===== src/rtl/instr_encoder_loader_if.sv =====
// Field-beat stream carrying instruction fields into the encoder/loader.
// The producer is the master; the loader is the slave and drives in_ready.
interface instr_encoder_loader_if;
    logic        in_valid;
    logic        in_ready;
    logic        in_last;
    logic [2:0]  in_fmt;
    logic [4:0]  in_rd;
    logic [4:0]  in_rs1;
    logic [4:0]  in_rs2;
    logic [2:0]  in_funct3;
    logic [6:0]  in_funct7;
    logic [19:0] in_imm;

    modport master (
        output in_valid, in_last, in_fmt, in_rd, in_rs1,
        output in_rs2, in_funct3, in_funct7, in_imm,
        input  in_ready
    );

    modport slave (
        input  in_valid, in_last, in_fmt, in_rd, in_rs1,
        input  in_rs2, in_funct3, in_funct7, in_imm,
        output in_ready
    );
endinterface


===== src/rtl/instr_encoder_loader.sv =====
// Encodes RV32I instruction fields and writes them sequentially to imem.
// Optional macro ENC_LUI_EN enables fmt 5 (LUI) encoding.
module instr_encoder_loader #(
    parameter int ADDR_W = 8,
    parameter int DEPTH  = 256
) (
    input  logic                  clk,
    input  logic                  rst,
    input  logic                  load_start,
    instr_encoder_loader_if.slave s,
    output logic                  imem_we,
    output logic [ADDR_W-1:0]     imem_addr,
    output logic [31:0]           imem_wdata,
    output logic [ADDR_W:0]       count,
    output logic                  busy,
    output logic                  load_done,
    output logic                  err_fmt
);

    typedef enum logic [1:0] {
        IDLE  = 2'd0,
        LOAD  = 2'd1,
        FLUSH = 2'd2,
        DONE  = 2'd3
    } state_e;

    localparam logic [ADDR_W:0] DEPTH_C = (ADDR_W+1)'(DEPTH);

    localparam logic [6:0] OP_R = 7'b0110011;
    localparam logic [6:0] OP_I = 7'b0010011;
    localparam logic [6:0] OP_L = 7'b0000011;
    localparam logic [6:0] OP_S = 7'b0100011;
    localparam logic [6:0] OP_B = 7'b1100011;
    localparam logic [31:0] NOP = 32'h0000_0013;

    state_e              state_q, state_d;
    logic                we_q, we_d;
    logic [ADDR_W-1:0]   addr_q, addr_d;
    logic [31:0]         wdata_q, wdata_d;
    logic [ADDR_W:0]     count_q, count_d;
    logic                err_q, err_d;
    logic                ready;
    logic [31:0]         enc;
    logic                bad_fmt;

    always_comb begin
        enc     = NOP;
        bad_fmt = 1'b0;
        case (s.in_fmt)
            3'd0: enc = {s.in_funct7, s.in_rs2, s.in_rs1,
                         s.in_funct3, s.in_rd, OP_R};
            3'd1: enc = {s.in_imm[11:0], s.in_rs1,
                         s.in_funct3, s.in_rd, OP_I};
            3'd2: enc = {s.in_imm[11:0], s.in_rs1,
                         s.in_funct3, s.in_rd, OP_L};
            3'd3: enc = {s.in_imm[11:5], s.in_rs2, s.in_rs1,
                         s.in_funct3, s.in_imm[4:0], OP_S};
            // in_imm holds offset[12:1], so bit k here is offset bit k+1
            3'd4: enc = {s.in_imm[11], s.in_imm[9:4], s.in_rs2,
                         s.in_rs1, s.in_funct3, s.in_imm[3:0],
                         s.in_imm[10], OP_B};
`ifdef ENC_LUI_EN
            3'd5: enc = {s.in_imm, s.in_rd, 7'b0110111};
`endif
            default: bad_fmt = 1'b1;
        endcase
    end

`ifndef ENC_LUI_EN
    logic unused_imm_hi;
    assign unused_imm_hi = ^s.in_imm[19:12];
`endif

    always_comb begin
        state_d = state_q;
        we_d    = 1'b0;
        addr_d  = addr_q;
        wdata_d = wdata_q;
        count_d = count_q;
        err_d   = err_q;
        ready   = 1'b0;
        case (state_q)
            IDLE: begin
                if (load_start) begin
                    state_d = LOAD;
                    addr_d  = '0;
                    count_d = '0;
                    err_d   = 1'b0;
                end
            end
            LOAD: begin
                ready = (count_q < DEPTH_C);
                if (ready && s.in_valid) begin
                    we_d    = 1'b1;
                    addr_d  = count_q[ADDR_W-1:0];
                    wdata_d = enc;
                    count_d = count_q + 1'b1;
                    if (bad_fmt) err_d = 1'b1;
                    if (s.in_last || count_d == DEPTH_C) begin
                        state_d = FLUSH;
                    end
                end
            end
            FLUSH:   state_d = DONE;
            DONE:    state_d = IDLE;
            default: state_d = IDLE;
        endcase
    end

    always_ff @(posedge clk) begin
        if (rst) begin
            state_q <= IDLE;
            we_q    <= 1'b0;
            addr_q  <= '0;
            wdata_q <= '0;
            count_q <= '0;
            err_q   <= 1'b0;
        end else begin
            state_q <= state_d;
            we_q    <= we_d;
            addr_q  <= addr_d;
            wdata_q <= wdata_d;
            count_q <= count_d;
            err_q   <= err_d;
        end
    end

    assign s.in_ready  = ready;
    assign imem_we     = we_q;
    assign imem_addr   = addr_q;
    assign imem_wdata  = wdata_q;
    assign count       = count_q;
    assign err_fmt     = err_q;
    assign busy        = (state_q == LOAD) || (state_q == FLUSH);
    assign load_done   = (state_q == DONE);

endmodule

===== src/flat_wrapper.sv =====
// flat-port wrapper written by rule: the top's interface ports become plain ports
module instr_encoder_loader_flat 
#(
    parameter int ADDR_W = 8,
    parameter int DEPTH  = 256
)
  (clk, rst, load_start, imem_we, imem_addr, imem_wdata, count, busy, load_done, err_fmt, s_in_valid, s_in_last, s_in_fmt, s_in_rd, s_in_rs1, s_in_rs2, s_in_funct3, s_in_funct7, s_in_imm, s_in_ready);
  instr_encoder_loader_if s_i ();
  input  logic clk;
  input  logic rst;
  input  logic load_start;
  output logic imem_we;
  output logic [ADDR_W-1:0] imem_addr;
  output logic [31:0] imem_wdata;
  output logic [ADDR_W:0] count;
  output logic busy;
  output logic load_done;
  output logic err_fmt;
  input wire logic [$bits(s_i.in_valid)-1:0] s_in_valid;
  input wire logic [$bits(s_i.in_last)-1:0] s_in_last;
  input wire logic [$bits(s_i.in_fmt)-1:0] s_in_fmt;
  input wire logic [$bits(s_i.in_rd)-1:0] s_in_rd;
  input wire logic [$bits(s_i.in_rs1)-1:0] s_in_rs1;
  input wire logic [$bits(s_i.in_rs2)-1:0] s_in_rs2;
  input wire logic [$bits(s_i.in_funct3)-1:0] s_in_funct3;
  input wire logic [$bits(s_i.in_funct7)-1:0] s_in_funct7;
  input wire logic [$bits(s_i.in_imm)-1:0] s_in_imm;
  output wire logic [$bits(s_i.in_ready)-1:0] s_in_ready;
  assign s_i.in_valid = s_in_valid;
  assign s_i.in_last = s_in_last;
  assign s_i.in_fmt = s_in_fmt;
  assign s_i.in_rd = s_in_rd;
  assign s_i.in_rs1 = s_in_rs1;
  assign s_i.in_rs2 = s_in_rs2;
  assign s_i.in_funct3 = s_in_funct3;
  assign s_i.in_funct7 = s_in_funct7;
  assign s_i.in_imm = s_in_imm;
  assign s_in_ready = s_i.in_ready;
  instr_encoder_loader #(.ADDR_W(ADDR_W), .DEPTH(DEPTH)) u_core (.clk(clk), .rst(rst), .load_start(load_start), .s(s_i), .imem_we(imem_we), .imem_addr(imem_addr), .imem_wdata(imem_wdata), .count(count), .busy(busy), .load_done(load_done), .err_fmt(err_fmt));
endmodule

===== config.mk =====
export PLATFORM = ihp-sg13g2
export DESIGN_NAME = instr_encoder_loader_flat
export DESIGN_NICKNAME = d
export VERILOG_FILES = /design/src/rtl/instr_encoder_loader_if.sv /design/src/rtl/instr_encoder_loader.sv /design/src/flat_wrapper.sv
export SDC_FILE = /design/constraint.sdc
export NUM_CORES = 1
export LEC_CHECK = 0
export ABC_AREA = 1
export BUFFER_PORTS_ARGS = -buffer_cell sg13g2_buf_2
export CORE_ASPECT_RATIO = 1.25
export CORE_UTILIZATION = 42
export CTS_CLUSTER_SIZE = 6
export DETAILED_ROUTE_END_ITERATION = 8
export PLACE_DENSITY = 0.68
export REMOVE_ABC_BUFFERS = 1
export SLEW_MARGIN = 20
export SYNTH_ARGS = -nofsm -noshare
export SYNTH_HDL_FRONTEND = slang
export SYNTH_SLANG_ARGS = --single-unit
export TNS_END_PERCENT = 20

===== constraint.sdc =====
create_clock -name clk -period 1.35 [get_ports clk]
set_input_delay 0.27 -clock clk [delete_from_list [all_inputs] [get_ports clk]]
set_output_delay 0.27 -clock clk [all_outputs]
set_load 0.005 [all_outputs]

===== ihp-sg13g2_excerpts/config.mk =====
# From ihp-sg13g2/config.mk (excerpt)
# The design's config.mk overrides what is set with ?=.
export DONT_USE_CELLS += \
sg13g2_lgcp_1 \
sg13g2_sighold \
sg13g2_slgcp_1 \
sg13g2_dfrbp_2
export IO_PLACER_V ?= Metal2
export IO_PLACER_H ?= Metal3
export MIN_ROUTING_LAYER    ?= Metal2
export MAX_ROUTING_LAYER    ?= Metal5

===== ihp-sg13g2_excerpts/tech.lef =====
# From ihp-sg13g2/lef/sg13g2_tech.lef (excerpt)
LAYER Metal2
  TYPE ROUTING ;
  DIRECTION VERTICAL ;
  PITCH 0.48 ;
  WIDTH 0.20 ;
END Metal2
LAYER Metal3
  TYPE ROUTING ;
  DIRECTION HORIZONTAL ;
  PITCH 0.42 ;
  WIDTH 0.20 ;
END Metal3
LAYER Metal4
  TYPE ROUTING ;
  DIRECTION VERTICAL ;
  PITCH 0.48 ;
  WIDTH 0.20 ;
END Metal4
LAYER Metal5
  TYPE ROUTING ;
  DIRECTION HORIZONTAL ;
  PITCH 0.42 ;
  WIDTH 0.20 ;
END Metal5
# From ihp-sg13g2/lef/sg13g2_stdcell.lef (excerpt)
SITE CoreSite
  CLASS CORE ;
  SIZE 0.48 BY 3.78 ;
END CoreSite

===== ihp-sg13g2_excerpts/setRC.tcl =====
# From ihp-sg13g2/setRC.tcl (excerpt)
# Resistance in kohm and capacitance in pF, per um of wire. Final timing uses extracted values instead.
set_layer_rc -layer Metal2 -resistance 2.53519E-03 -capacitance 1.69121E-04
set_layer_rc -layer Metal3 -resistance 1.54329E-03 -capacitance 1.82832E-04
set_layer_rc -layer Metal4 -resistance 6.31424E-04 -capacitance 1.66454E-04
set_layer_rc -layer Metal5 -resistance 6.84051E-04 -capacitance 8.57431E-05
set_wire_rc -signal -resistance 2.07259E-03 -capacitance 1.73072E-04
set_wire_rc -clock -resistance 2.48603E-03 -capacitance 1.44812E-04

===== ihp-sg13g2_excerpts/cells.lib =====
/* Excerpt of the cell library that the flow read, with its values unchanged. Cells: for some kinds
   of gate, the type with the most instances after synthesis of the first run. Some cells of the
   worst setup path after layout of the first run are included. Delay tables are given for some arcs
   of that path, cut to the rows and columns near its slews and loads. The other tables are samples,
   cut to their first index points. Everything else is left out. */
/* ihp-sg13g2/lib/sg13g2_stdcell_typ_1p20V_25C.lib */
library (sg13g2_stdcell_typ_1p20V_25C) {
  delay_model : table_lookup;
  capacitive_load_unit (1,pf);
  leakage_power_unit : "1pW";
  time_unit : "1ns";
  voltage_unit : "1V";
  input_threshold_pct_fall : 50;
  input_threshold_pct_rise : 50;
  nom_temperature : 25;
  nom_voltage : 1.2;
  output_threshold_pct_fall : 50;
  output_threshold_pct_rise : 50;
  slew_lower_threshold_pct_fall : 20;
  slew_lower_threshold_pct_rise : 20;
  slew_upper_threshold_pct_fall : 80;
  slew_upper_threshold_pct_rise : 80;
  operating_conditions (sg13g2_stdcell_typ_1p20V_25C) {
    process : 1;
    temperature : 25;
    voltage : 1.2;
  }
  lu_table_template (TIMING_DELAY_7x7ds1) {
    variable_1 : input_net_transition;
    variable_2 : total_output_net_capacitance;
  }
  power_lut_template (passive_POWER_7x1ds1) {
    variable_1 : input_transition_time;
  }
  cell (sg13g2_buf_4) {
    area : 14.5152;
    pin (X) {
      direction : "output";
      function : "A";
      timing () {
        related_pin : "A";
        timing_sense : positive_unate;
        timing_type : combinational;
        cell_rise (TIMING_DELAY_7x7ds1) {
          index_1 ("0.0966, 0.174");
          index_2 ("0.001, 0.0936, 0.156");
          values ( \
            "0.112562, 0.189354, 0.233147", \
            "0.142069, 0.221334, 0.264958" \
          );
        }
      }
    }
    pin (A) {
      direction : "input";
      capacitance : 0.00370215;
    }
  }
  cell (sg13g2_dfrbpq_1) {
    area : 48.9888;
    cell_leakage_power : 510.516;
    pin (Q) {
      direction : "output";
      function : "IQ";
      timing () {
        related_pin : "CLK";
        timing_sense : non_unate;
        timing_type : rising_edge;
        cell_rise (TIMING_DELAY_7x7ds1) {
          index_1 ("0.0186, 0.0966");
          index_2 ("0.0234, 0.039");
          values ( \
            "0.221556, 0.264872", \
            "0.259702, 0.303134" \
          );
        }
      }
    }
    pin (CLK) {
      direction : "input";
      capacitance : 0.00276968;
      internal_power () {
        rise_power (passive_POWER_7x1ds1) {
          index_1 ("0.0186, 0.0966");
          values ( \
            "0.0110468, 0.0106605" \
          );
        }
      }
    }
    pin (D) {
      direction : "input";
      capacitance : 0.00141962;
    }
    pin (RESET_B) {
      direction : "input";
      capacitance : 0.00508666;
    }
    ff (IQ,IQN) {
      clear : "RESET_B'";
      clocked_on : "CLK";
      next_state : "D";
    }
  }
  cell (sg13g2_inv_1) {
    area : 5.4432;
    pin (Y) {
      direction : "output";
      function : "!(A)";
      timing () {
        related_pin : "A";
        timing_sense : negative_unate;
        timing_type : combinational;
        cell_fall (TIMING_DELAY_7x7ds1) {
          index_1 ("0.0186, 0.0966, 0.174, 0.3294");
          index_2 ("0.001, 0.0234, 0.039");
          values ( \
            "0.0198838, 0.0721482, 0.106608", \
            "0.0396842, 0.11785, 0.155482", \
            "0.0504068, 0.151895, 0.196172", \
            "0.0639681, 0.20284, 0.259958" \
          );
        }
      }
    }
    pin (A) {
      direction : "input";
      capacitance : 0.00286745;
    }
  }
  cell (sg13g2_nand2_1) {
    area : 7.2576;
    cell_leakage_power : 81.2456;
    pin (Y) {
      direction : "output";
      function : "!(A*B)";
    }
    pin (A) {
      direction : "input";
      capacitance : 0.00288593;
    }
    pin (B) {
      direction : "input";
      capacitance : 0.00297812;
    }
  }
  cell (sg13g2_nand2_2) {
    area : 10.8864;
    pin (Y) {
      direction : "output";
      function : "!(A*B)";
      timing () {
        related_pin : "B";
        timing_sense : negative_unate;
        timing_type : combinational;
        cell_fall (TIMING_DELAY_7x7ds1) {
          index_1 ("0.0966, 0.174, 0.3294");
          index_2 ("0.001, 0.0468");
          values ( \
            "0.0573555, 0.170153", \
            "0.0707263, 0.201703", \
            "0.0874377, 0.253501" \
          );
        }
      }
    }
    pin (A) {
      direction : "input";
      capacitance : 0.00559162;
    }
    pin (B) {
      direction : "input";
      capacitance : 0.00571313;
    }
  }
  cell (sg13g2_nor2_1) {
    area : 7.2576;
    cell_leakage_power : 82.9235;
    pin (Y) {
      direction : "output";
      function : "!(A+B)";
      timing () {
        related_pin : "A";
        timing_sense : negative_unate;
        timing_type : combinational;
        cell_rise (TIMING_DELAY_7x7ds1) {
          index_1 ("0.0186, 0.0966");
          index_2 ("0.001, 0.0234, 0.039");
          values ( \
            "0.0419479, 0.172917, 0.262696", \
            "0.0656106, 0.20404, 0.294121" \
          );
        }
      }
    }
    pin (A) {
      direction : "input";
      capacitance : 0.00304068;
    }
    pin (B) {
      direction : "input";
      capacitance : 0.00291906;
    }
  }
  cell (sg13g2_o21ai_1) {
    area : 9.072;
    cell_leakage_power : 126.64;
    pin (Y) {
      direction : "output";
      function : "!((A1+A2)*B1)";
      timing () {
        related_pin : "A2";
        timing_sense : negative_unate;
        timing_type : combinational;
        cell_fall (TIMING_DELAY_7x7ds1) {
          index_1 ("0.0186, 0.0966");
          index_2 ("0.001, 0.0234, 0.039");
          values ( \
            "0.0393224, 0.133673, 0.19786", \
            "0.0625656, 0.168741, 0.233757" \
          );
        }
      }
    }
    pin (A1) {
      direction : "input";
      capacitance : 0.00337155;
    }
    pin (A2) {
      direction : "input";
      capacitance : 0.0033406;
    }
    pin (B1) {
      direction : "input";
      capacitance : 0.00320963;
    }
  }
}

Word level (Yosys, flattened, before mapping)
Cells that the tools add are included.
{"block": "classes", "reduce_logical": 12, "add_sub_neg": 1, "mux": 17, "n_eq_ne": 12, "n_lt_le_gt_ge": 1, "bitwise": 1}
{"cell": "32-bit case mux with 5 select lines", "count": 1}
{"cell": "9-bit two-way mux", "count": 2}
{"cell": "9-bit case mux with 2 select lines", "count": 1}
{"cell": "8-bit two-way mux", "count": 2}
{"cell": "8-bit case mux with 2 select lines", "count": 1}
{"cell": "9-bit by 1-bit adder with 9-bit output, second input constant", "count": 1}
{"cell": "9-bit == test, second input constant", "count": 1}
{"cell": "9-bit less-than comparator, second input constant", "count": 1}
{"cell": "2-bit case mux with 4 select lines", "count": 1}
{"cell": "3-bit by 2-bit == test with 1-bit output, second input constant", "count": 2}
{"cell": "2-bit two-way mux", "count": 3}
{"cell": "3-bit AND reduction", "count": 2}
{"cell": "1-bit two-way mux", "count": 5}
{"cell": "5-bit OR reduction", "count": 1}
{"cell": "2-bit == test, second input constant", "count": 2}
{"cell": "2-bit by 1-bit inequality test with 1-bit output, second input constant", "count": 2}
{"cell": "2-bit inequality test, second input constant", "count": 2}
{"cell": "4-bit AND reduction", "count": 1}
{"cell": "3-bit by 1-bit == test with 1-bit output, second input constant", "count": 1}
{"cell": "3-bit == test, second input constant", "count": 1}
{"cell": "3-bit logical NOT", "count": 1}
{"cell": "2-bit by 1-bit == test with 1-bit output, second input constant", "count": 1}
{"cell": "2-bit logical NOT", "count": 1}
{"cell": "1-bit logical OR", "count": 2}
{"cell": "6 further kinds", "count": 6}
{"block": "totals", "regBits": 53, "in_bits": 53, "out_inout_bits": 54}

Depth between registers and ports, before layout
Gate-level depths: netlist of the first run.
{"block": "logic_depth", "depth_word": 6, "mapped_depth": 8}

Worst setup path after synthesis of the first run
No wires, ideal clock.
{"block": "synth_path", "path_kind": "reg-to-reg", "startpoint": "reg u_core.state_q[0]", "endpoint": "reg u_core.wdata_q[26], in the netlist u_core.imem_wdata[26]", "arrival_time_ns": 0.816, "n_path_buf": 1, "required_time_ns": 1.230, "stages_incl_launch_ff": 9, "path_slack_ns": 0.415, "path_cell_list": "dfrbpq_1 -> inv_1 -> nor2_2 -> nand2_2 -> inv_2 -> buf_8 -> o21ai_1 -> nor2_1 -> nor2_1"}
{"block": "synth_via", "elab_chain_cells": 2}
{"element": "start: declaration", "line_no": "instr_encoder_loader.sv:36", "text": "state_e state_q, state_d;"}
{"element": "start signal: assignment", "line_no": "instr_encoder_loader.sv:119", "text": "state_q <= state_d;"}
{"element": "2-bit by 1-bit == test with 1-bit output", "line_no": "instr_encoder_loader.sv:82", "text": "case (state_q)"}
{"element": "2-bit AND reduction (no line)"}
{"element": "end signal: assignment", "line_no": "instr_encoder_loader.sv:122", "text": "wdata_q <= wdata_d;"}
{"element": "end: declaration", "line_no": "instr_encoder_loader.sv:39", "text": "logic [31:0] wdata_q, wdata_d;"}
Every way passes these cells.
A chain may end at the register's enable or synchronous reset.

Worst setup path after layout of the first run
{"block": "layout_path", "startpoint": "reg u_core.state_q[0]", "endpoint": "reg u_core.wdata_q[30], in the netlist u_core.imem_wdata[30]"}
The elaborated chain is that of the path after synthesis.

Use of the excerpt's cells after synthesis of the first run
{"lib_cell": "nor2_1", "count": 57, "total_area_um2": 413.7}
{"lib_cell": "dfrbpq_1", "count": 50, "total_area_um2": 2449.4}
{"lib_cell": "o21ai_1", "count": 42, "total_area_um2": 381.0}
{"lib_cell": "nand2_1", "count": 39, "total_area_um2": 283.0}
{"lib_cell": "inv_1", "count": 31, "total_area_um2": 168.7}
{"lib_cell": "buf_4", "count": 4, "total_area_um2": 58.1}
{"lib_cell": "nand2_2", "count": 2, "total_area_um2": 21.8}
{"lib_cell": "types not in the excerpt (20)", "count": 98, "total_area_um2": 954.1}
{"lib_cell": "total", "count": 323, "total_area_um2": 4729.9}

Cell delays on the worst setup path of the routed design of the first run
Extracted parasitics: loads include the wires, and delays are computed at the effective capacitance, not at the whole load.
{"block": "layout_path_start", "path_kind": "reg-to-reg", "launch_clock_arrival_ns": 0.2360}
{"lib_cell": "dfrbpq_1", "arc": "CLK to Q", "edge_in_out": "rise to rise", "input_wire_delay_ns": 0.0000, "in_slew_ns": 0.0498, "load_cap_pF": 0.0280, "cell_delay_ns": 0.2494}
{"lib_cell": "inv_1", "arc": "A to Y", "edge_in_out": "rise to fall", "input_wire_delay_ns": 0.0004, "in_slew_ns": 0.1194, "load_cap_pF": 0.0149, "cell_delay_ns": 0.0956}
{"lib_cell": "nor2_2", "arc": "B to Y", "edge_in_out": "fall to rise", "input_wire_delay_ns": 0.0000, "in_slew_ns": 0.0724, "load_cap_pF": 0.0213, "cell_delay_ns": 0.1154}
{"lib_cell": "nand2_2", "arc": "B to Y", "edge_in_out": "rise to fall", "input_wire_delay_ns": 0.0002, "in_slew_ns": 0.1103, "load_cap_pF": 0.0297, "cell_delay_ns": 0.1321}
{"lib_cell": "inv_2", "arc": "A to Y", "edge_in_out": "fall to rise", "input_wire_delay_ns": 0.0004, "in_slew_ns": 0.1050, "load_cap_pF": 0.0367, "cell_delay_ns": 0.1085}
{"lib_cell": "buf_4", "arc": "A to X", "edge_in_out": "rise to rise", "input_wire_delay_ns": 0.0009, "in_slew_ns": 0.0974, "load_cap_pF": 0.0358, "cell_delay_ns": 0.1416}
{"lib_cell": "buf_1", "arc": "A to X", "edge_in_out": "rise to rise", "input_wire_delay_ns": 0.0002, "in_slew_ns": 0.0528, "load_cap_pF": 0.0144, "cell_delay_ns": 0.1037}
{"lib_cell": "o21ai_1", "arc": "A2 to Y", "edge_in_out": "rise to fall", "input_wire_delay_ns": 0.0001, "in_slew_ns": 0.0671, "load_cap_pF": 0.0047, "cell_delay_ns": 0.0704}
{"lib_cell": "nor2_1", "arc": "A to Y", "edge_in_out": "fall to rise", "input_wire_delay_ns": 0.0000, "in_slew_ns": 0.0624, "load_cap_pF": 0.0038, "cell_delay_ns": 0.0718}
{"block": "layout_path_end", "arrival_time_ns": 1.3266, "required_time_ns": 1.4643, "path_slack_ns": 0.1377}

==> results of run 1 <==
[routing by layer]
layer   wire length, um  vias to the layer above
Metal5                0                        -
Metal4              216                        0
Metal3             4457                       44
Metal2             6134                     1078
Metal1                -                     1373
[registers in the layout, indices dropped and copies added, names as in the netlist]
| name | count |
|---|---|
| u_core.imem_wdata | 29 |
| u_core.err_fmt | 1 |
| u_core.imem_addr | 8 |
| u_core.state_q | 2 |
| u_core.imem_we | 1 |
| u_core.count | 9 |
[worst max-delay path, delay by kind of cell, from the launching register on]
kind            cells  cell delay, ps
buf+inv             4             450
compound gates      1              70
flops               1             250
simple gates        3             320
[layout by cell type (no fill, tap or decap), drive strengths merged]
cell and n:
tielo 2, dfrbpq 50, nand4 1, a21oi 22, a21o 1, xnor2 1
inv 38, nor4 3, buf 130, nand3b 1, and3 1, nor2 59
o21ai 42, a22oi 6, nand2b 6, and2 7, nand3 16, nor3 8
nand2 41, tiehi 50, nor2b 8
[area by class of cell]
type | instances | share of cell area, %
multi-input combinational | 223 | 30.87
sequential | 50 | 39.88
clock inverter | 6 | 0.5318
tie | 52 | 6.145
timing repair buffer | 121 | 17.58
inverter | 32 | 2.866
clock buffer | 9 | 2.127
[where the power goes]
part / internal (mW) / switching, mW / total (mW)
clock network: 0.259 / 0.341 / 0.600
logic: 0.154 / 0.201 / 0.355
registers: 2.08 / 0.0300 / 2.11
total: 2.50 / 0.572 / 3.07
[path summary, 6_finish.rpt]
kind,from,endpoint,slack [ps],cells after the start
worst max-delay path,u_core.state_q[0],u_core.imem_wdata[30],140,8
worst min-delay path,s_in_rs2[2],u_core.imem_wdata[22],200,3
worst max register to register,u_core.state_q[0],u_core.imem_wdata[30],140,8
worst min register to register,u_core.imem_wdata[15],u_core.imem_wdata[15],300,2
[through the flow]
stage / power (mW) / worst slack, ps / hold WS (ps)
5_1_grt: 3.193 / -1.879 / 186.4
3_5_place_dp: 2.497 / 125.1 / 288.7
2_1_floorplan: 2.308 / 137.5 / 269.2
3_3_place_gp: 2.490 / 168.3 / 283.0
6_report: 3.070 / 137.7 / 204.5
4_1_cts: 3.094 / 99.00 / 194.2
[kinds of logic (layout without fill, tap and decap cells)]
| logic type | count (synthesis) | count (layout) | synth area share [%] |
|---|---|---|---|
| AO/OA/AOI/OAI | 71 | 71 | 14.04 |
| other | 2 | 52 | 0.3069 |
| XOR/XNOR | 1 | 1 | 0.3069 |
| flip-flops | 50 | 50 | 51.79 |
| AND/OR/NAND/NOR | 151 | 151 | 25.74 |
| buffers and inverters | 48 | 168 | 7.825 |
[repair_timing]
item,4_1_cts,5_1_grt
endpoints found under the setup margin,0,3
setup buffers,0,0
gates resized for setup,0,2
==> run_results.csv, run 1 <==
group,metric,value,unit
grt,grt_overflow_total,0,
pwr,ir_worst_vdd,10.94,mV
logic_synthesis,syn_inst,323,
grt,antenna_found_initial,0,
final_layout,drive_gt1_share,24.34,%
final_layout,nFillCells,664,
grt,busiest_layer,"Metal2",
logic_synthesis,ys_types,27,
die,die_w,129.9,um
worst_setup_path,cp_slowest_cell,"dfrbpq_1",
run,drv_cap,0,
worst_setup_path,cp_cell_sequence,"inv_1 > nor2_2 > nand2_2 > inv_2 > buf_4 > buf_1 > o21ai_1 > nor2_1",
final_layout,final_nets,542,
timing,grt_setup_unrepaired,"yes",
worst_setup_path,critPathKind,"flip-flop to flip-flop",
place,port_buffers,96,
worst_setup_path,start_kind,"flip-flop",
timing,drv_fanout,0,
worst_setup_path,worstSetupEndpointType,"flip-flop",
timing,setup_tns,0,ps
final_layout,multi_input_area,1896,um^2
grt,metal3_usage,10.79,%
worst_setup_path,cp.arrival,1330,ps
logic_synthesis,yosysSeqAreaShare,51.79,%
die,die_area,19960,um^2
final_layout,final_cells,493,
grt,metal2_usage,20.41,%
timing,maxSlewHeadroom,90.57,%
timing,fin_crit_sh,89.80,%
timing,fin_skew,5.855,ps
grt,grt_usage,7.500,%
die,taps,0,
worst_setup_path,worst-path-max-fanout,8,
logic_synthesis,ys_seq_elements,50,
clock_tree,htree_levels,3,
route,drt-initial-drc-count,165,
logic_synthesis,yosys.cell_count.top_type,"nor2_1",
die,core,11080,um^2
clock_tree,cts_hold_buf,0,
route,dr.pass1.iters,4,
final_layout,fin_util,55.43,%
die,io_pins,107,
logic_synthesis,ys.flop_type,"dfrbpq_1",
grt,grt_first_pass_wirelength,16.44,mm
pwr,p_per_area,499.8,nW/um^2
final_layout,fin_area,6142,um^2
timing,fmax,824.9,MHz
grt,use_metal4,0.1426,%
worst_setup_path,slowest_delay,250,ps
timing,setup_viol,0,
final_layout,syn_to_final_growth,29.84,%
route,ant_nets,0,
logic_synthesis,synth.top_cells.by_count,"nor2_1 (57), dfrbpq_1 (50), o21ai_1 (42), nand2_1 (39), inv_1 (31)",
final_layout,n_antenna_cell,0,
die,die_y,153.7,um
route,vias,2495,
pwr,p_leak,330.2,nW
worst_setup_path,worstPathRequired,1460,ps
clock_tree,worstSkewPairLatency,240,ps
clock_tree,cts_tree,"built",
place,place_hpwl,8.811,mm
timing,fin_crit,1212,ps
clock_tree,cts_buffer_depth,2,
place,place_congestion,0.5451,
die,num_rows,31,
timing,slew_violations,0,
place,placed_area,5971,um^2
worst_hold_path,hold_class,"input pin to flip-flop",
clock_tree,clk_pin_slew,50,ps
grt,grt_pass1_vias,2471,
logic_synthesis,syn_avg_cell_area,14.64,um^2
die,initial_core_util,42.69,%
final_layout,area.sequential,2449,um^2
grt,grt_max_degree,9,
timing,hold_violations,0,
logic_synthesis,syn_area,4730,um^2
logic_synthesis,yosys_warnings,1,
place,dp.cells,478,
route,remaining_drc_errors,0,
clock_tree,cts_buffers,9,
logic_synthesis,synth_top_area_cell,"dfrbpq_1",
logic_synthesis,synth_top_area_share,51.79,%
logic_synthesis,synthTopCellsByArea,"dfrbpq_1 (52%), nor2_1 (8.7%), o21ai_1 (8.1%)",
clock_tree,numClockSinks,50,
outcome,status,"finished clean",
route,wl_per_cell,21.92,um
timing,tightest_slew,236.4,ps
clock_tree,cts-root-buf,"buf_4",
route,via_per_inst,5.061,
route,finalWirelength,10.81,mm
No activity file was read; power rests on OpenSTA's default activity.
==> inputs of run 2 (changes only) <==
--- a/config.mk
+++ b/config.mk
@@ -8,10 +8,10 @@
 export ABC_AREA = 1
 export BUFFER_PORTS_ARGS = -buffer_cell sg13g2_buf_2
 export CORE_ASPECT_RATIO = 1.25
-export CORE_UTILIZATION = 42
+export CORE_UTILIZATION = 51
 export CTS_CLUSTER_SIZE = 6
 export DETAILED_ROUTE_END_ITERATION = 8
-export PLACE_DENSITY = 0.68
+export PLACE_DENSITY = 0.8
 export REMOVE_ABC_BUFFERS = 1
 export SLEW_MARGIN = 20
 export SYNTH_ARGS = -nofsm -noshare
==> run_results.csv, run 2 (same netlist as run 1, synthesis figures left out) <==
group,metric,value,unit
timing,tightest_slew,232.7,ps
route,ant_nets,0,
die,num_rows,28,
final_layout,nFillCells,487,
worst_setup_path,start_kind,"flip-flop",
clock_tree,numClockSinks,50,
place,place_congestion,0.5360,
clock_tree,htree_levels,3,
grt,grt_max_degree,9,
route,drt-initial-drc-count,133,
pwr,p_leak,203.9,nW
die,initial_core_util,52.31,%
final_layout,syn_to_final_growth,30.65,%
clock_tree,cts_buffers,9,
final_layout,final_common_cell,"buf_2",
run,drv_cap,0,
grt,grt_first_pass_wirelength,16.24,mm
grt,grt_pass1_vias,2580,
final_layout,most-common-layout-cells,"buf_2 (99), nor2_1 (57), dfrbpq_1 (50), tiehi (50), o21ai_1 (42)",
timing,grt_setup_unrepaired,"no",
timing,drv_fanout,0,
worst_hold_path,hold_end,"u_core.imem_wdata[4]",
timing,whs,198.7,ps
worst_setup_path,worstPathRequired,1470,ps
final_layout,largest_reg_flops,29,
route,via_per_inst,5.106,
die,die_w,121.1,um
die,core,9043,um^2
timing,slew_violations,0,
final_layout,n_antenna_cell,0,
timing,fin_crit,1195,ps
final_layout,fin_area,6180,um^2
outcome,status,"finished clean",
clock_tree,cts_hold_buf,0,
pwr,p_per_area,495.9,nW/um^2
final_layout,final_nets,547,
clock_tree,cts-root-buf,"buf_4",
timing,fin_skew,5.454,ps
final_layout,final_cells,498,
clock_tree,clk_pin_slew,50,ps
die,taps,0,
final_layout,fin_util,68.34,%
route,remaining_drc_errors,0,
worst_setup_path,critPathKind,"flip-flop to flip-flop",
worst_setup_path,r2r_start,"u_core.state_q[0]",
final_layout,drive_gt1_share,23.29,%
worst_setup_path,regToRegEndpoint,"u_core.imem_wdata[26]",
route,dr.pass1.iters,4,
grt,grt_overflow_total,0,
pwr,ir_worst_vdd,5.760,mV
place,placed_area,5988,um^2
timing,setup_viol,0,
grt,grt_usage,8.561,%
worst_setup_path,cp.arrival,1320,ps
place,dp.cells,479,
worst_setup_path,ff2ff_setup_slack,160,ps
grt,antenna_found_initial,0,
final_layout,multi_input_area,1896,um^2
worst_hold_path,hold_start,"rst",
route,vias,2543,
timing,setup_tns,0,ps
final_layout,area.sequential,2449,um^2
clock_tree,worstSkewPairLatency,240,ps
route,wl_per_cell,21.02,um
worst_setup_path,reg2regPathDepth,9,
place,port_buffers,96,
die,die_y,142.7,um
worst_hold_path,min_path_cells,2,
clock_tree,cts_tree,"built",
worst_setup_path,worstSetupEndpointType,"flip-flop",
die,die_area,17280,um^2
worst_setup_path,startpoint,"u_core.state_q[0]",
worst_setup_path,worst-path-max-fanout,8,
place,place_hpwl,8.550,mm
route,finalWirelength,10.47,mm
timing,fin_crit_sh,88.48,%
timing,maxSlewHeadroom,90.72,%
timing,hold_violations,0,
die,io_pins,107,
clock_tree,cts_buffer_depth,2,
timing,fmax,837.2,MHz
worst_hold_path,hold_class,"input pin to flip-flop",
## run 2: cell types whose count changed in the layout (fill, tap and decap cells not counted)
| cell | previous run | this run |
|---|---|---|
| buf_4 | 11 | 10 |
| buf_8 | 0 | 1 |
| buf_2 | 103 | 99 |
| buf_1 | 16 | 25 |
## run 2: area by class of cell
cell class              count  area share [%]
clock buffers               9           2.114
clock inverters             6          0.5285
inverters                  32           2.848
multi-input cells         223           30.68
flip-flops and latches     50           39.64
tie cells                  52           6.107
repair buffers            126           18.09
## run 2: how the worst max path moves through the flow
stage / end
after global routing: u_core.imem_wdata[19]
after global placement: u_core.imem_addr[2]
after floorplan: u_core.imem_wdata[10]
final: u_core.imem_wdata[26]
after CTS: u_core.imem_addr[6]
after detailed placement: u_core.imem_addr[6]
## run 2: power by group
part / internal, mW / total (mW) / switching (mW)
clock: 0.259 / 0.588 / 0.329
combinational: 0.160 / 0.363 / 0.203
sequential: 2.09 / 2.11 / 0.0290
total: 2.50 / 3.06 / 0.561
## run 2: per-layer routing
metal | GRT usage (%) | vias to the layer above | wire length (um)
Metal1 | - | 1385 | -
Metal2 | 23.31 | 1097 | 5876
Metal3 | 12.03 | 61 | 4273
Metal4 | 0.1913 | 0 | 321
Metal5 | 0 | - | 0
## run 2: through the flow
step                      setup WS [ps]  total power, mW
after floorplan                   137.5            2.308
after global placement            168.4            2.486
after detailed placement          145.0            2.494
after CTS                         127.4            3.080
after global routing              10.23            3.198
final                             155.5            3.065
## run 2: critical path: stages, from the launching register on
cell and delay [ps]:
dfrbpq_1 240, inv_1 90, nor2_2 110, nand2_2 150, inv_2 80, buf_2 130
buf_1 110, o21ai_1 60, nor2_1 70, nor2_1 40
## run 2: repair_timing
action,in CTS,in global routing
gates resized for setup,0,0
setup buffers,0,4
endpoints found under the setup margin,0,1
==> inputs of run 3 (changes only) <==
--- a/config.mk
+++ b/config.mk
@@ -12,8 +12,8 @@
 export CTS_CLUSTER_SIZE = 6
 export DETAILED_ROUTE_END_ITERATION = 8
 export PLACE_DENSITY = 0.8
+export RECOVER_POWER = 50
 export REMOVE_ABC_BUFFERS = 1
-export SLEW_MARGIN = 20
 export SYNTH_ARGS = -nofsm -noshare
 export SYNTH_HDL_FRONTEND = slang
 export SYNTH_SLANG_ARGS = --single-unit
==> run_results.csv, run 3 (same netlist as run 1, synthesis figures left out) <==
group,metric,value,unit
timing,maxSlewHeadroom,90.72,%
clock_tree,htree_levels,3,
worst_setup_path,regToRegEndpoint,"u_core.imem_wdata[26]",
clock_tree,numClockSinks,50,
worst_setup_path,cp_common_cell,"nor2_1",
die,io_pins,107,
final_layout,n_antenna_cell,0,
timing,tightest_slew,232.7,ps
final_layout,drive_gt1_share,13.65,%
pwr,p_seq_share,69.3,%
route,via_per_inst,5.058,
place,placed_area,5988,um^2
timing,slew_violations,0,
place,place_hpwl,8.550,mm
outcome,status,"finished clean",
final_layout,fin_util,67.38,%
clock_tree,clk_pin_slew,50,ps
worst_setup_path,ff2ff_setup_slack,150,ps
pwr,p_per_area,500.2,nW/um^2
clock_tree,cts_tree,"built",
pwr,ir_worst_vdd,5.234,mV
timing,fin_skew,4.947,ps
worst_hold_path,hold_class,"input pin to flip-flop",
clock_tree,cts_buffer_depth,2,
timing,fin_crit_sh,88.97,%
die,num_rows,28,
final_layout,largest_reg_flops,29,
clock_tree,cts-root-buf,"buf_4",
clock_tree,cts_buffers,9,
place,place_congestion,0.5360,
route,remaining_drc_errors,0,
place,dp.cells,479,
worst_setup_path,cp.arrival,1320,ps
place,place_ws,145.0,ps
grt,grt_pass1_vias,2580,
die,die_area,17280,um^2
worst_setup_path,path_delay_family,"buffers and inverters",
timing,whs,202.4,ps
worst_hold_path,hold_end,"u_core.imem_wdata[4]",
die,taps,0,
clock_tree,cts-resized-gates,0,
worst_setup_path,critPathBufInv,4,
final_layout,final_common_cell,"buf_1",
pwr,comb_power_share,11.5,%
clock_tree,worstSkewPairLatency,240,ps
route,wl_per_cell,20.85,um
final_layout,nFillCells,512,
grt,grt_usage,8.561,%
run,drv_cap,0,
final_layout,fin_area,6093,um^2
place,port_buffers,96,
worst_setup_path,reg2regPathDepth,9,
route,drt-initial-drc-count,125,
route,vias,2519,
die,die_w,121.1,um
worst_setup_path,r2r_start,"u_core.state_q[0]",
route,wl_metal3,4.223,mm
worst_setup_path,worstSetupEndpointType,"flip-flop",
final_layout,final_nets,547,
route,finalWirelength,10.38,mm
worst_setup_path,critPathKind,"flip-flop to flip-flop",
timing,setup_viol,0,
worst_setup_path,path_depth,9,
timing,setup_tns,0,ps
worst_setup_path,start_kind,"flip-flop",
route,wl_metal2,5.891,mm
die,initial_core_util,52.31,%
pwr,p_leak,202.1,nW
timing,fmax,832.6,MHz
die,core,9043,um^2
worst_setup_path,worst-path-max-fanout,8,
worst_setup_path,slowest_delay,240,ps
worst_hold_path,min_path_cells,2,
timing,grt_setup_unrepaired,"no",
worst_setup_path,worstPathRequired,1470,ps
pwr,total_power,3.048,mW
pwr,netSwitchingFraction,18.24,%
grt,grt_overflow_total,0,
route,ant_nets,0,
pwr,internal-power,2.491,mW
timing,hold_violations,0,
grt,antenna_found_initial,0,
final_layout,most-common-layout-cells,"buf_1 (73), nor2_1 (57), buf_2 (51)",
final_layout,final_cells,498,
timing,drv_fanout,0,
timing,fin_crit,1201,ps
pwr,power_frac_clock,19.2,%
timing,setup_ws,148.9,ps
grt,grt_max_degree,9,
worst_setup_path,cp_cell_sequence,"inv_1 > nor2_2 > nand2_2 > inv_2 > buf_2 > buf_1 > o21ai_1 > nor2_1 > nor2_1",
route,metal4_wirelength,267,um
grt,grt_first_pass_wirelength,16.24,mm
pwr,net-switching-power,556.0,uW
worst_setup_path,cp_slowest_cell,"dfrbpq_1",
final_layout,syn_to_final_growth,28.81,%
route,dr.pass1.iters,4,
clock_tree,cts_hold_buf,0,
worst_hold_path,hold_start,"rst",
die,die_y,142.7,um
==> run 3: changes by cell type in the layout (fill, tap and decap cells not counted) <==
cell,delta
buf_2,-48
buf_1,+48
==> run 3: final cells by class <==
class | count | area [um^2] | share of cell area [%]
tie | 52 | 377.4 | 6.194
multi-input combinational | 223 | 1896 | 31.12
sequential | 50 | 2449 | 40.20
timing repair buffer | 126 | 1031 | 16.91
clock inverter | 6 | 32.66 | 0.5360
inverter | 32 | 176.0 | 2.889
clock buffer | 9 | 130.6 | 2.144
==> run 3: worst register-to-register path: cells and delay by family, from the launching register on <==
kind / cells / stage delay (ps)
buffers and inverters: 4 / 430
AND/OR/NAND/NOR: 4 / 370
flip-flops: 1 / 240
AO/OA/AOI/OAI: 1 / 60
==> run 3: metal layers <==
layer / track usage (%) / share of wire (%) / vias up
Metal5: 0 / 0 / -
Metal4: 0.1913 / 2.6 / 0
Metal3: 12.03 / 41 / 45
Metal2: 23.31 / 57 / 1090
Metal1: - / - / 1384
==> run 3: timing repair <==
action                                  CTS  global route
setup buffers                             0             4
endpoints found under the hold margin     0             0
endpoints found under the setup margin    0             1
==> run 3: power groups by stage <==
stage                     sequential, mW  combinational, mW  clock (mW)
after global routing                2.12              0.395       0.674
after detailed placement            2.14              0.351           0
after global placement              2.14              0.346           0
final                               2.11              0.350       0.584
after floorplan                     2.14              0.169           0
after CTS                           2.11              0.353       0.614
==> run 3: worst max-delay path by stage <==
stage | start | end
6_report | u_core.state_q[0] | u_core.imem_wdata[26]
5_1_grt | u_core.state_q[0] | u_core.imem_wdata[19]
4_1_cts | u_core.state_q[0] | u_core.imem_addr[6]
3_5_place_dp | u_core.state_q[0] | u_core.imem_addr[6]
3_3_place_gp | s_in_valid | u_core.imem_addr[2]
2_1_floorplan | u_core.state_q[0] | u_core.imem_wdata[10]
